$ cat src/rtl/unified_mem_arbiter.sv
`default_nettype none
// ----------------------------------------------------------------------------
// unified_mem_arbiter: sequences data access then instruction fetch onto one
// single-port memory, stalling the pipeline and buffering both read results.
// Revision: 1.0
// ----------------------------------------------------------------------------
module unified_mem_arbiter #(
    parameter int CNT_W = 16
) (
    input  logic             clk,
    input  logic             rst,
    input  logic [31:0]      inst_ad,
    input  logic [31:0]      mem_ad,
    input  logic [31:0]      mem_write_data,
    input  logic             datamem_mem_read,
    input  logic             datamem_mem_write,
    output logic [31:0]      inst,
    output logic [31:0]      readdata,
    output logic             mem_stall,
    output logic             mem_req,
    output logic             mem_we,
    output logic [31:0]      mem_addr,
    output logic [31:0]      mem_wdata,
    input  logic [31:0]      mem_rdata,
    input  logic             mem_ready,
    output logic [CNT_W-1:0] stall_cnt
);

    typedef enum logic [1:0] {
        PH_D = 2'd0,
        PH_I = 2'd1,
        REL  = 2'd2
    } state_t;

    localparam logic [CNT_W-1:0] CNT_MAX = '1;

    state_t            state_q, state_d;
    logic [31:0]       inst_q, inst_d;
    logic [31:0]       readdata_q, readdata_d;
    logic [CNT_W-1:0]  cnt_q, cnt_d;
    logic              dop;

    always_comb begin
        dop        = datamem_mem_read | datamem_mem_write;
        state_d    = state_q;
        inst_d     = inst_q;
        readdata_d = readdata_q;
        mem_req    = 1'b0;
        mem_we     = 1'b0;
        mem_addr   = 32'h0;
        mem_wdata  = 32'h0;
        mem_stall  = 1'b1;

        case (state_q)
            PH_D: begin
                mem_req = 1'b1;
                if (dop) begin
                    // Read+write together is treated as a store: no load capture.
                    mem_we    = datamem_mem_write;
                    mem_addr  = mem_ad;
                    mem_wdata = mem_write_data;
                    if (mem_ready) begin
                        if (!datamem_mem_write) readdata_d = mem_rdata;
                        state_d = PH_I;
                    end
                end else begin
                    mem_addr = inst_ad;
                    if (mem_ready) begin
                        inst_d  = mem_rdata;
                        state_d = REL;
                    end
                end
            end
            PH_I: begin
                mem_req  = 1'b1;
                mem_addr = inst_ad;
                if (mem_ready) begin
                    inst_d  = mem_rdata;
                    state_d = REL;
                end
            end
            REL: begin
                mem_stall = 1'b0;
                state_d   = PH_D;
            end
            default: state_d = PH_D;
        endcase

        if (rst) begin
            mem_req   = 1'b0;
            mem_stall = 1'b1;
        end

        cnt_d = (mem_stall && (cnt_q != CNT_MAX)) ? cnt_q + 1'b1 : cnt_q;
    end

    always_ff @(posedge clk) begin
        if (rst) begin
            state_q    <= PH_D;
            inst_q     <= 32'h0;
            readdata_q <= 32'h0;
            cnt_q      <= '0;
        end else begin
            state_q    <= state_d;
            inst_q     <= inst_d;
            readdata_q <= readdata_d;
            cnt_q      <= cnt_d;
        end
    end

    assign inst      = inst_q;
    assign readdata  = readdata_q;
    assign stall_cnt = cnt_q;

endmodule
`default_nettype wire

$ cat config.mk
export PLATFORM = ihp-sg13g2
export DESIGN_NAME = unified_mem_arbiter
export DESIGN_NICKNAME = d
export VERILOG_FILES = /design/src/rtl/unified_mem_arbiter.sv
export SDC_FILE = /design/constraint.sdc
export NUM_CORES = 1
export LEC_CHECK = 0
export BUFFER_PORTS_ARGS = -buffer_cell sg13g2_buf_2
export CORE_MARGIN = 20
export CORE_UTILIZATION = 30
export CTS_BUF_LIST = sg13g2_buf_8 sg13g2_buf_16
export DETAILED_ROUTE_END_ITERATION = 7
export PLACE_DENSITY = 0.65
export SYNTH_ARGS = -nofsm -noshare
export SYNTH_HDL_FRONTEND = slang
export SYNTH_SLANG_ARGS = --single-unit
$ cat constraint.sdc
create_clock -name clk -period 2.93 [get_ports clk]
set_clock_uncertainty 0.05 [all_clocks]
set_input_delay 0.586 -clock clk [delete_from_list [all_inputs] [get_ports clk]]
set_output_delay 0.586 -clock clk [all_outputs]
set_load 0.1 [all_outputs]
==> flow_metrics.py, run 1 <==
metrics = {
    "die": {
        "fp.dieArea_um2": 41400,
        "rows": 42,
        "die_y_um": 203,
        "taps": 0,
        "die_w_um": 203,
        "io_pins": 280,
        "core_region_area_um2": 25900,
        "initial_core_util_pct": 30.9,
    },
    "synthesis": {
        "ys_seq_area_share_pct": 50.1,
        "yosysTopAreaCell": "dfrbpq_1",
        "yosys-top-cells-area": "dfrbpq_1 (50%), a21oi_1 (8.6%), and2_1 (7.9%)",
        "yosys_warnings": 1,
        "synth.top_cells.by_count": "dfrbpq_1 (82), a21oi_1 (76), and2_1 (70)",
        "synth_flop_cell": "dfrbpq_1",
        "yosysMostFrequentCell": "dfrbpq_1",
        "synth_cell_type_count": 25,
        "ys_ff_latch": 82,
        "syn_area_um2": 8020,
        "avgSynthCellArea_um2": 15.3,
        "synth_top_area_share_pct": 50.1,
        "syn_inst": 523,
    },
    "sta": {
        "period_minus_slack_ns": 2.45,
        "slew_violations": 0,
        "drv_fanout": 1,
        "post-route-period-util_pct": 83.7,
        "worst_slack_ns": 0.479,
        "fmax_mhz": 408,
        "finalSetupViolations": 0,
        "worst_slew_pin_slew_ns": 0.566,
        "maxSlewHeadroom_pct": 77.4,
        "fin_setup_tns_ns": 0,
        "hold_viol": 0,
        "rsz0062_at_grt": "no",
    },
    "pwr": {
        "power_uw": 3610,
        "p_per_area_nw_per_um2": 300,
        "irDropWorstVdd_uv": 4600,
        "power.leakage_uw": 0.939,
    },
    "clocking": {
        "root_buffer": "buf_8",
        "cts_tree": "done",
        "cts_made_buffers": 17,
        "cts_sinks": 82,
        "cts_resized": 0,
        "holdBufCountCts": 0,
        "clk_pin_slew_ns": 0.03,
        "cts_setup_buffers": 0,
        "ctsHtreeMaxLevel": 4,
        "clock_path_buffers": 2,
        "clk_latency_ns": 0.30,
    },
    "setup_path": {
        "r2r-start": "state_q[0]$_SDFFE_PP0P_",
        "end_kind": "output pin",
        "timing.rr.end": "inst[1]$_SDFFE_PP0P_",
        "crit_fanout": 8,
        "worst_setup_path_start_kind": "primary input",
        "worstPathArrival_ns": 1.82,
        "worstRegToRegCells": 8,
        "critPathRequiredTime_ns": 2.29,
        "critical_path_class": "in -> out",
        "reg2reg_setup_slack_ns": 1.16,
    },
    "global_routing": {
        "gr-total-overflow": 0,
        "grt_max_degree": 17,
        "track_usage_pct": 7.91,
        "antenna_found_initial": 0,
        "grt_pass1_wl_mm": 36.5,
        "grt_pass1_vias": 4954,
    },
    "min_path": {
        "hold_path_depth": 2,
        "min_from": "readdata[24]$_SDFFE_PP0P_",
        "min_path_type": "reg -> reg",
        "hold_path_end": "readdata[24]$_SDFFE_PP0P_",
    },
    "detailed_routing": {
        "dr.pass1.iters": 4,
        "drc": 0,
        "dr_wl_metal3_mm": 12.7,
        "ant_nets": 0,
        "dr.first_iter.drc_count": 171,
        "wl_metal4_um": 259,
        "wl_metal2_mm": 11.9,
        "vias": 4715,
        "wl_mm": 24.9,
        "viasPerCell": 5.10,
        "wire_per_inst_um": 27.0,
    },
    "outcome": {
        "violations": "fanout limit",
        "status": "complete, but fails checks",
    },
    "finish": {
        "drive_above_1_share_pct": 32.6,
        "layout.nets": 1045,
        "fill_cells": 1570,
        "regArea_um2": 4020,
        "multiInputGateArea_um2": 3570,
        "area_delta_synth_final_pct": 49.9,
        "antenna_cells": 0,
    },
    "place": {
        "gp_congestion": 0.669,
        "dp_hpwl_mm": 21.2,
        "dpl_worst_slack_ns": 0.456,
        "port_buffers": 279,
    },
    "job": {
        "maxCapViolations": 0,
    },
}
==> state kept, by name, indices dropped and copies added (netlist names) <==
name and count:
readdata 32, inst 32, state_q 2, stall_cnt 16
==> worst max path at each step <==
stage | start | endpoint | slack (ns) | cells after the start
after floorplan | rst | mem_req | 0.65 | 4
after global placement | datamem_mem_write | mem_addr[16] | 0.49 | 8
after detailed placement | datamem_mem_write | mem_addr[16] | 0.46 | 8
after CTS | datamem_mem_write | mem_addr[16] | 0.45 | 8
after global routing | datamem_mem_write | mem_addr[16] | 0.33 | 8
final | datamem_mem_write | mem_addr[14] | 0.48 | 8
==> cells by family after synthesis <==
| logic type | after synthesis | share of synthesized area (%) |
|---|---|---|
| and+or+nand+nor | 225 | 24.3 |
| AOI/OAI and AO/OA | 149 | 18.6 |
| muxes | 7 | 1.58 |
| DFF | 82 | 50.1 |
| buffers and inverters | 59 | 5.32 |
| other | 1 | 0.0905 |
==> per-layer routing <==
metal / vias to the layer above / global-route usage [%] / part of all wire [%]
Metal5: - / 0 / 0
Metal4: 0 / 0 / 1.0
Metal3: 47 / 14.2 / 51
Metal2: 2116 / 17.7 / 48
Metal1: 2552 / - / -
==> per-stage QoR <==
step / util [%] / hold WS [ns] / std cells / instance area [µm²]
final: 46.4 / 0.246 / 924 / 12000
after global routing: 46.4 / 0.256 / 924 / 12000
after CTS: 46.4 / 0.248 / 924 / 12000
after detailed placement: 43.2 / 0.240 / 893 / 11200
after global placement: 43.2 / 0.237 / 893 / 11200
after floorplan: - / 0.320 / 604 / 8600
==> power by group <==
group          switching (µW)  total, µW  internal [µW]
sequential               15.8       1580           1570
combinational             624        814            190
clock                     379       1210            831
total                    1020       3610           2590
==> cells in the final DEF (no fill, tap or decap) <==
cell type  synthesis  routed
a21o_1            33      33
a21oi_1           76      76
a221oi_1           3       3
and2_1            70      70
and4_1             2       2
buf_1             38      58
buf_16             0      16
buf_2             10     279
buf_8              0       1
dfrbpq_1          82      82
inv_1             11      25
mux2_1             7       7
nand2_1           68      68
nand2b_1           1       1
nand3_1           37      37
nand4_1            6       6
nor2_1            17      17
nor2b_1            6       6
nor3_1             7       7
nor3_2             1       1
nor4_1             5       5
nor4_2             1       1
o21ai_1           37      37
or2_1              1       1
or2_2              1       1
or3_2              2       2
tiehi              1      82
==> final cells by class <==
class / instances / area share [%]
Clock buffer: 17 / 6.24
Clock inverter: 14 / 0.634
Inverter: 11 / 0.498
Multi-Input combinational cell: 381 / 29.7
Sequential cell: 82 / 33.4
Tie cell: 82 / 4.95
Timing Repair Buffer: 337 / 24.6
==> worst max-delay path, stage by stage <==
cell and delay, ns:
buf_2 0.07, or2_1 0.13, a21oi_1 0.23, buf_1 0.21
buf_1 0.19, and2_1 0.13, a21o_1 0.07, buf_2 0.21
(Power assumes the default switching activity.)
==> inputs of run 2 (changes only) <==
Settings changed: PLACE_DENSITY 0.65 to 0.67.
Clock period 2.93 ns to 2.2 ns, I/O delays scaled along.
==> run 2 against run 1 <==
Compared with the run above: the run still ends with fanout limit unresolved; routed wire length increased by 2.9%; flip-flop and latch count unchanged; largest cell class is now non-clock buffers; non-clock buffer count rose by 6; die area stayed put; sequential power is 34% higher; via count is 0.66% lower.
==> flow_metrics.py, run 2 (same netlist as run 1, synthesis figures left out) <==
metrics = {
    "sta": {
        "fmax_mhz": 496,
        "finalSetupViolations": 0,
        "slew_violations": 0,
        "maxSlewHeadroom_pct": 84.4,
        "drv_fanout": 1,
        "hold_viol": 0,
        "fin_setup_tns_ns": 0,
        "post-route-period-util_pct": 91.6,
        "period_minus_slack_ns": 2.01,
        "rsz0062_at_grt": "no",
        "worst_slew_pin_slew_ns": 0.392,
    },
    "pwr": {
        "power_uw": 5110,
        "p_per_area_nw_per_um2": 379,
        "irDropWorstVdd_uv": 5000,
        "power.leakage_uw": 0.898,
    },
    "global_routing": {
        "track_usage_pct": 8.13,
        "grt_pass1_wl_mm": 37.1,
        "grt_pass1_vias": 5038,
        "top_usage_layer": "Metal2",
        "gr-usage-metal3_pct": 14.8,
        "antenna_found_initial": 0,
        "gr-total-overflow": 0,
        "grt_max_degree": 17,
        "grt_util_metal4_pct": 0.0212,
        "use_metal2_pct": 17.9,
    },
    "detailed_routing": {
        "vias": 4684,
        "viasPerCell": 5.04,
        "dr.pass1.iters": 5,
        "wire_per_inst_um": 27.6,
        "wl_mm": 25.7,
        "dr.first_iter.drc_count": 193,
        "drc": 0,
        "ant_nets": 0,
    },
    "clocking": {
        "cts_tree": "done",
        "holdBufCountCts": 0,
        "clk_latency_ns": 0.30,
        "cts_resized": 0,
        "clock_path_buffers": 2,
        "cts_setup_buffers": 0,
        "ctsHtreeMaxLevel": 4,
        "cts_sinks": 82,
        "cts_made_buffers": 17,
        "root_buffer": "buf_8",
        "clk_pin_slew_ns": 0.03,
    },
    "die": {
        "fp.dieArea_um2": 41400,
        "die_w_um": 203,
        "initial_core_util_pct": 30.9,
        "core_region_area_um2": 25900,
        "rows": 42,
        "die_y_um": 203,
        "io_pins": 280,
        "taps": 0,
    },
    "place": {
        "gp_congestion": 0.676,
        "dp_hpwl_mm": 22.0,
        "port_buffers": 279,
    },
    "setup_path": {
        "worstRegToRegCells": 7,
        "end_kind": "output pin",
        "timing.rr.end": "inst[15]$_SDFFE_PP0P_",
        "worst_setup_path_start_kind": "flop",
        "critPathRequiredTime_ns": 1.71,
        "worstPathArrival_ns": 1.52,
        "reg2reg_setup_slack_ns": 0.67,
        "r2r-start": "state_q[0]$_SDFFE_PP0P_",
        "crit_fanout": 8,
        "critical_path_class": "reg -> out",
    },
    "min_path": {
        "hold_path_depth": 2,
        "min_from": "readdata[5]$_SDFFE_PP0P_",
        "hold_path_end": "readdata[5]$_SDFFE_PP0P_",
        "min_path_type": "reg -> reg",
    },
    "outcome": {
        "status": "complete, but fails checks",
        "violations": "fanout limit",
    },
    "job": {
        "maxCapViolations": 0,
    },
    "finish": {
        "fill_cells": 1476,
        "regArea_um2": 4020,
        "antenna_cells": 0,
        "layout_common_cells": "buf_2 (249), dfrbpq_1 (82), tiehi (82)",
        "area_delta_synth_final_pct": 68.2,
        "layout.nets": 1051,
        "multiInputGateArea_um2": 3570,
        "drive_above_1_share_pct": 33.5,
        "mostFrequentLayoutCell": "buf_2",
    },
}
-- run 2: cell types whose count changed in the layout (fill, tap and decap cells not counted) --
cell,previous run,this run
buf_8,1,5
buf_2,279,249
buf_1,58,53
buf_16,16,53
-- run 2: power by group --
part / internal, µW / switching [µW]
Sequential: 2080 / 20.6
Combinational: 512 / 877
Clock: 1110 / 508
-- run 2: final cells by class --
type	count	share of cell area, %
multi-input cells	381	26.5
clock inverters	14	0.565
clock buffers	17	5.56
repair buffers	343	32.8
tie cells	82	4.42
flip-flops and latches	82	29.8
inverters	11	0.444
-- run 2: worst max-delay path: stages, from the launching register on --
cell and delay [ns]:
dfrbpq_1 0.23, nor2_1 0.17, and2_1 0.26, buf_8 0.14, buf_2 0.12, and2_1 0.10, buf_2 0.21
-- run 2: metrics by stage --
stage | hold slack, ns | cells | util (%) | setup slack (ns) | area (µm²)
finish | 0.245 | 930 | 52.0 | 0.185 | 13500
global route | 0.247 | 930 | 52.0 | 0.0470 | 13500
CTS | 0.248 | 930 | 52.0 | 0.146 | 13500
detailed placement | 0.240 | 899 | 48.8 | 0.211 | 12700
global placement | 0.236 | 899 | 48.8 | 0.214 | 12700
floorplan | 0.320 | 604 | - | 0.217 | 8600
-- run 2: per-layer routing --
metal,wire length (µm),part of all wire (%)
Metal5,0,0
Metal4,358,1.4
Metal3,13300,52
Metal2,12000,47
-- run 2: how the worst max path moves through the flow --
stage	start	end	slack [ns]
4_1_cts	state_q[1]$_SDFFE_PP0P_	mem_wdata[2]	0.15
3_3_place_gp	datamem_mem_write	mem_addr[28]	0.21
6_report	state_q[1]$_SDFFE_PP0P_	mem_wdata[13]	0.19
5_1_grt	state_q[1]$_SDFFE_PP0P_	mem_wdata[15]	0.05
3_5_place_dp	datamem_mem_write	mem_addr[28]	0.21
2_1_floorplan	rst	mem_req	0.22
==> inputs of run 3 (changes only) <==
Settings changed: CORE_MARGIN 20 to unset, CTS_BUF_LIST sg13g2_buf_8 sg13g2_buf_16 to unset, SKIP_LAST_GASP set to 1.
==> run 3 against run 2 <==
Compared with the run above: the run still ends with fanout limit unresolved; sequential power barely moved; setup slack got worse by 0.027 ns; cell area fell by 0.20%; cell count rose by 0.11%; flip-flop and latch count did not move; first-iteration DRC count rose by 43%; non-clock buffer count rose by 1; sequential share of layout area rose by 0.060 points; combinational power barely moved; via count fell by 0.15%; maximum frequency fell by 1.3%; critical path type unchanged.
==> flow_metrics.py, run 3 (same netlist as run 1, synthesis figures left out) <==
metrics = {
    "min_path": {
        "hold_path_end": "readdata[26]$_SDFFE_PP0P_",
        "min_path_type": "reg -> reg",
        "min_from": "readdata[26]$_SDFFE_PP0P_",
        "hold_path_depth": 2,
    },
    "pwr": {
        "clkPwrFrac_pct": 31.6,
        "intPower_uw": 3700,
        "irDropWorstVdd_uv": 10100,
        "p_per_area_nw_per_um2": 379,
        "combPwrFrac_pct": 27.1,
        "p_seq_share_pct": 41.3,
        "sw_frac_of_total_pct": 27.5,
        "switchingPower_uw": 1400,
        "power.leakage_uw": 0.902,
    },
    "clocking": {
        "cts_made_buffers": 17,
        "cts_sinks": 82,
        "clk_latency_ns": 0.30,
        "clock_path_buffers": 2,
        "cts_resized": 0,
        "cts_tree": "done",
        "holdBufCountCts": 0,
        "ctsHtreeMaxLevel": 4,
        "root_buffer": "buf_8",
        "clk_pin_slew_ns": 0.03,
        "cts_setup_buffers": 0,
    },
    "finish": {
        "layout.nets": 1052,
        "regArea_um2": 4020,
        "layout_common_cells": "buf_2 (248), dfrbpq_1 (82), tiehi (82)",
        "mostFrequentLayoutCell": "buf_2",
        "fill_cells": 1441,
        "multiInputGateArea_um2": 3570,
        "drive_above_1_share_pct": 33.2,
        "final_area_um2": 13500,
        "area_delta_synth_final_pct": 67.8,
        "postLayoutCoreUtil_pct": 51.9,
        "antenna_cells": 0,
        "instances_no_fill": 931,
    },
    "sta": {
        "rsz0062_at_grt": "no",
        "drv_fanout": 1,
        "maxSlewHeadroom_pct": 84.6,
        "whs_ns": 0.245,
        "worst_slew_pin_slew_ns": 0.386,
        "post-route-period-util_pct": 92.8,
        "fin_setup_tns_ns": 0,
        "hold_viol": 0,
        "period_minus_slack_ns": 2.04,
        "fmax_mhz": 490,
        "finalSetupViolations": 0,
        "slew_violations": 0,
    },
    "global_routing": {
        "grt_pass1_vias": 5117,
        "grt_pass1_wl_mm": 37.0,
        "antenna_found_initial": 0,
        "grt_max_degree": 17,
        "track_usage_pct": 8.54,
        "gr-total-overflow": 0,
    },
    "detailed_routing": {
        "dr.pass1.iters": 4,
        "dr.first_iter.drc_count": 276,
        "viasPerCell": 5.02,
        "drc": 0,
        "vias": 4677,
        "wl_mm": 25.5,
        "ant_nets": 0,
        "wire_per_inst_um": 27.4,
    },
    "die": {
        "fp.dieArea_um2": 39400,
        "io_pins": 280,
        "die_y_um": 198,
        "die_w_um": 198,
        "rows": 42,
        "taps": 0,
        "core_region_area_um2": 25900,
        "initial_core_util_pct": 30.9,
    },
    "setup_path": {
        "end_kind": "output pin",
        "worstPathArrival_ns": 1.55,
        "reg2reg_setup_slack_ns": 0.66,
        "critical_path_class": "reg -> out",
        "worst_setup_path_start_kind": "flop",
        "timing.rr.end": "inst[3]$_SDFFE_PP0P_",
        "r2r-start": "state_q[0]$_SDFFE_PP0P_",
        "crit_fanout": 8,
        "critPathRequiredTime_ns": 1.71,
        "worstRegToRegCells": 7,
    },
    "place": {
        "dpl.cell_count": 900,
        "gp_congestion": 0.646,
        "port_buffers": 279,
        "placed_area_um2": 12600,
        "dp_hpwl_mm": 21.7,
    },
    "outcome": {
        "status": "complete, but fails checks",
        "violations": "fanout limit",
    },
    "job": {
        "maxCapViolations": 0,
    },
}
## run 3: per-stage QoR
step	power [µW]	setup slack, ns
2_1_floorplan	2930	0.217
3_3_place_gp	3500	0.277
3_5_place_dp	3510	0.253
4_1_cts	5140	0.133
5_1_grt	5260	0.0481
6_report	5100	0.158
## run 3: power groups by stage
stage	clock, µW	sequential [µW]	combinational, µW
5_1_grt	1710	2110	1440
4_1_cts	1650	2110	1390
3_5_place_dp	0	2130	1390
6_report	1610	2110	1380
3_3_place_gp	0	2120	1380
2_1_floorplan	0	2290	642
## run 3: per-layer routing
| layer | vias up | global-route usage, % | routed length [µm] |
|---|---|---|---|
| Metal5 | - | 0 | 0 |
| Metal4 | 0 | 0 | 219 |
| Metal3 | 59 | 15.4 | 13000 |
| Metal2 | 2055 | 19.0 | 12300 |
| Metal1 | 2563 | - | - |
## run 3: worst max-delay path, cell delays in order (launching register included)
cell and delay (ns):
dfrbpq_1 0.22, nor2_1 0.16, and2_1 0.26, buf_8 0.14
buf_1 0.14, and2_1 0.12, buf_2 0.21
## run 3: worst max-delay path by stage
stage | from | endpoint | slack (ns) | depth (start not counted)
after floorplan | rst | mem_req | 0.22 | 4
after global placement | datamem_mem_write | mem_addr[1] | 0.28 | 7
after detailed placement | datamem_mem_write | mem_addr[8] | 0.25 | 7
after CTS | state_q[1]$_SDFFE_PP0P_ | mem_wdata[25] | 0.13 | 6
after global routing | state_q[1]$_SDFFE_PP0P_ | mem_wdata[3] | 0.05 | 6
final | state_q[1]$_SDFFE_PP0P_ | mem_wdata[5] | 0.16 | 6
## run 3: final cells by class
type	count	share of cell area (%)
timing repair buffer	344	32.6
inverter	11	0.445
sequential	82	29.9
clock inverter	14	0.566
tie	82	4.42
multi-input combinational	381	26.5
clock buffer	17	5.57
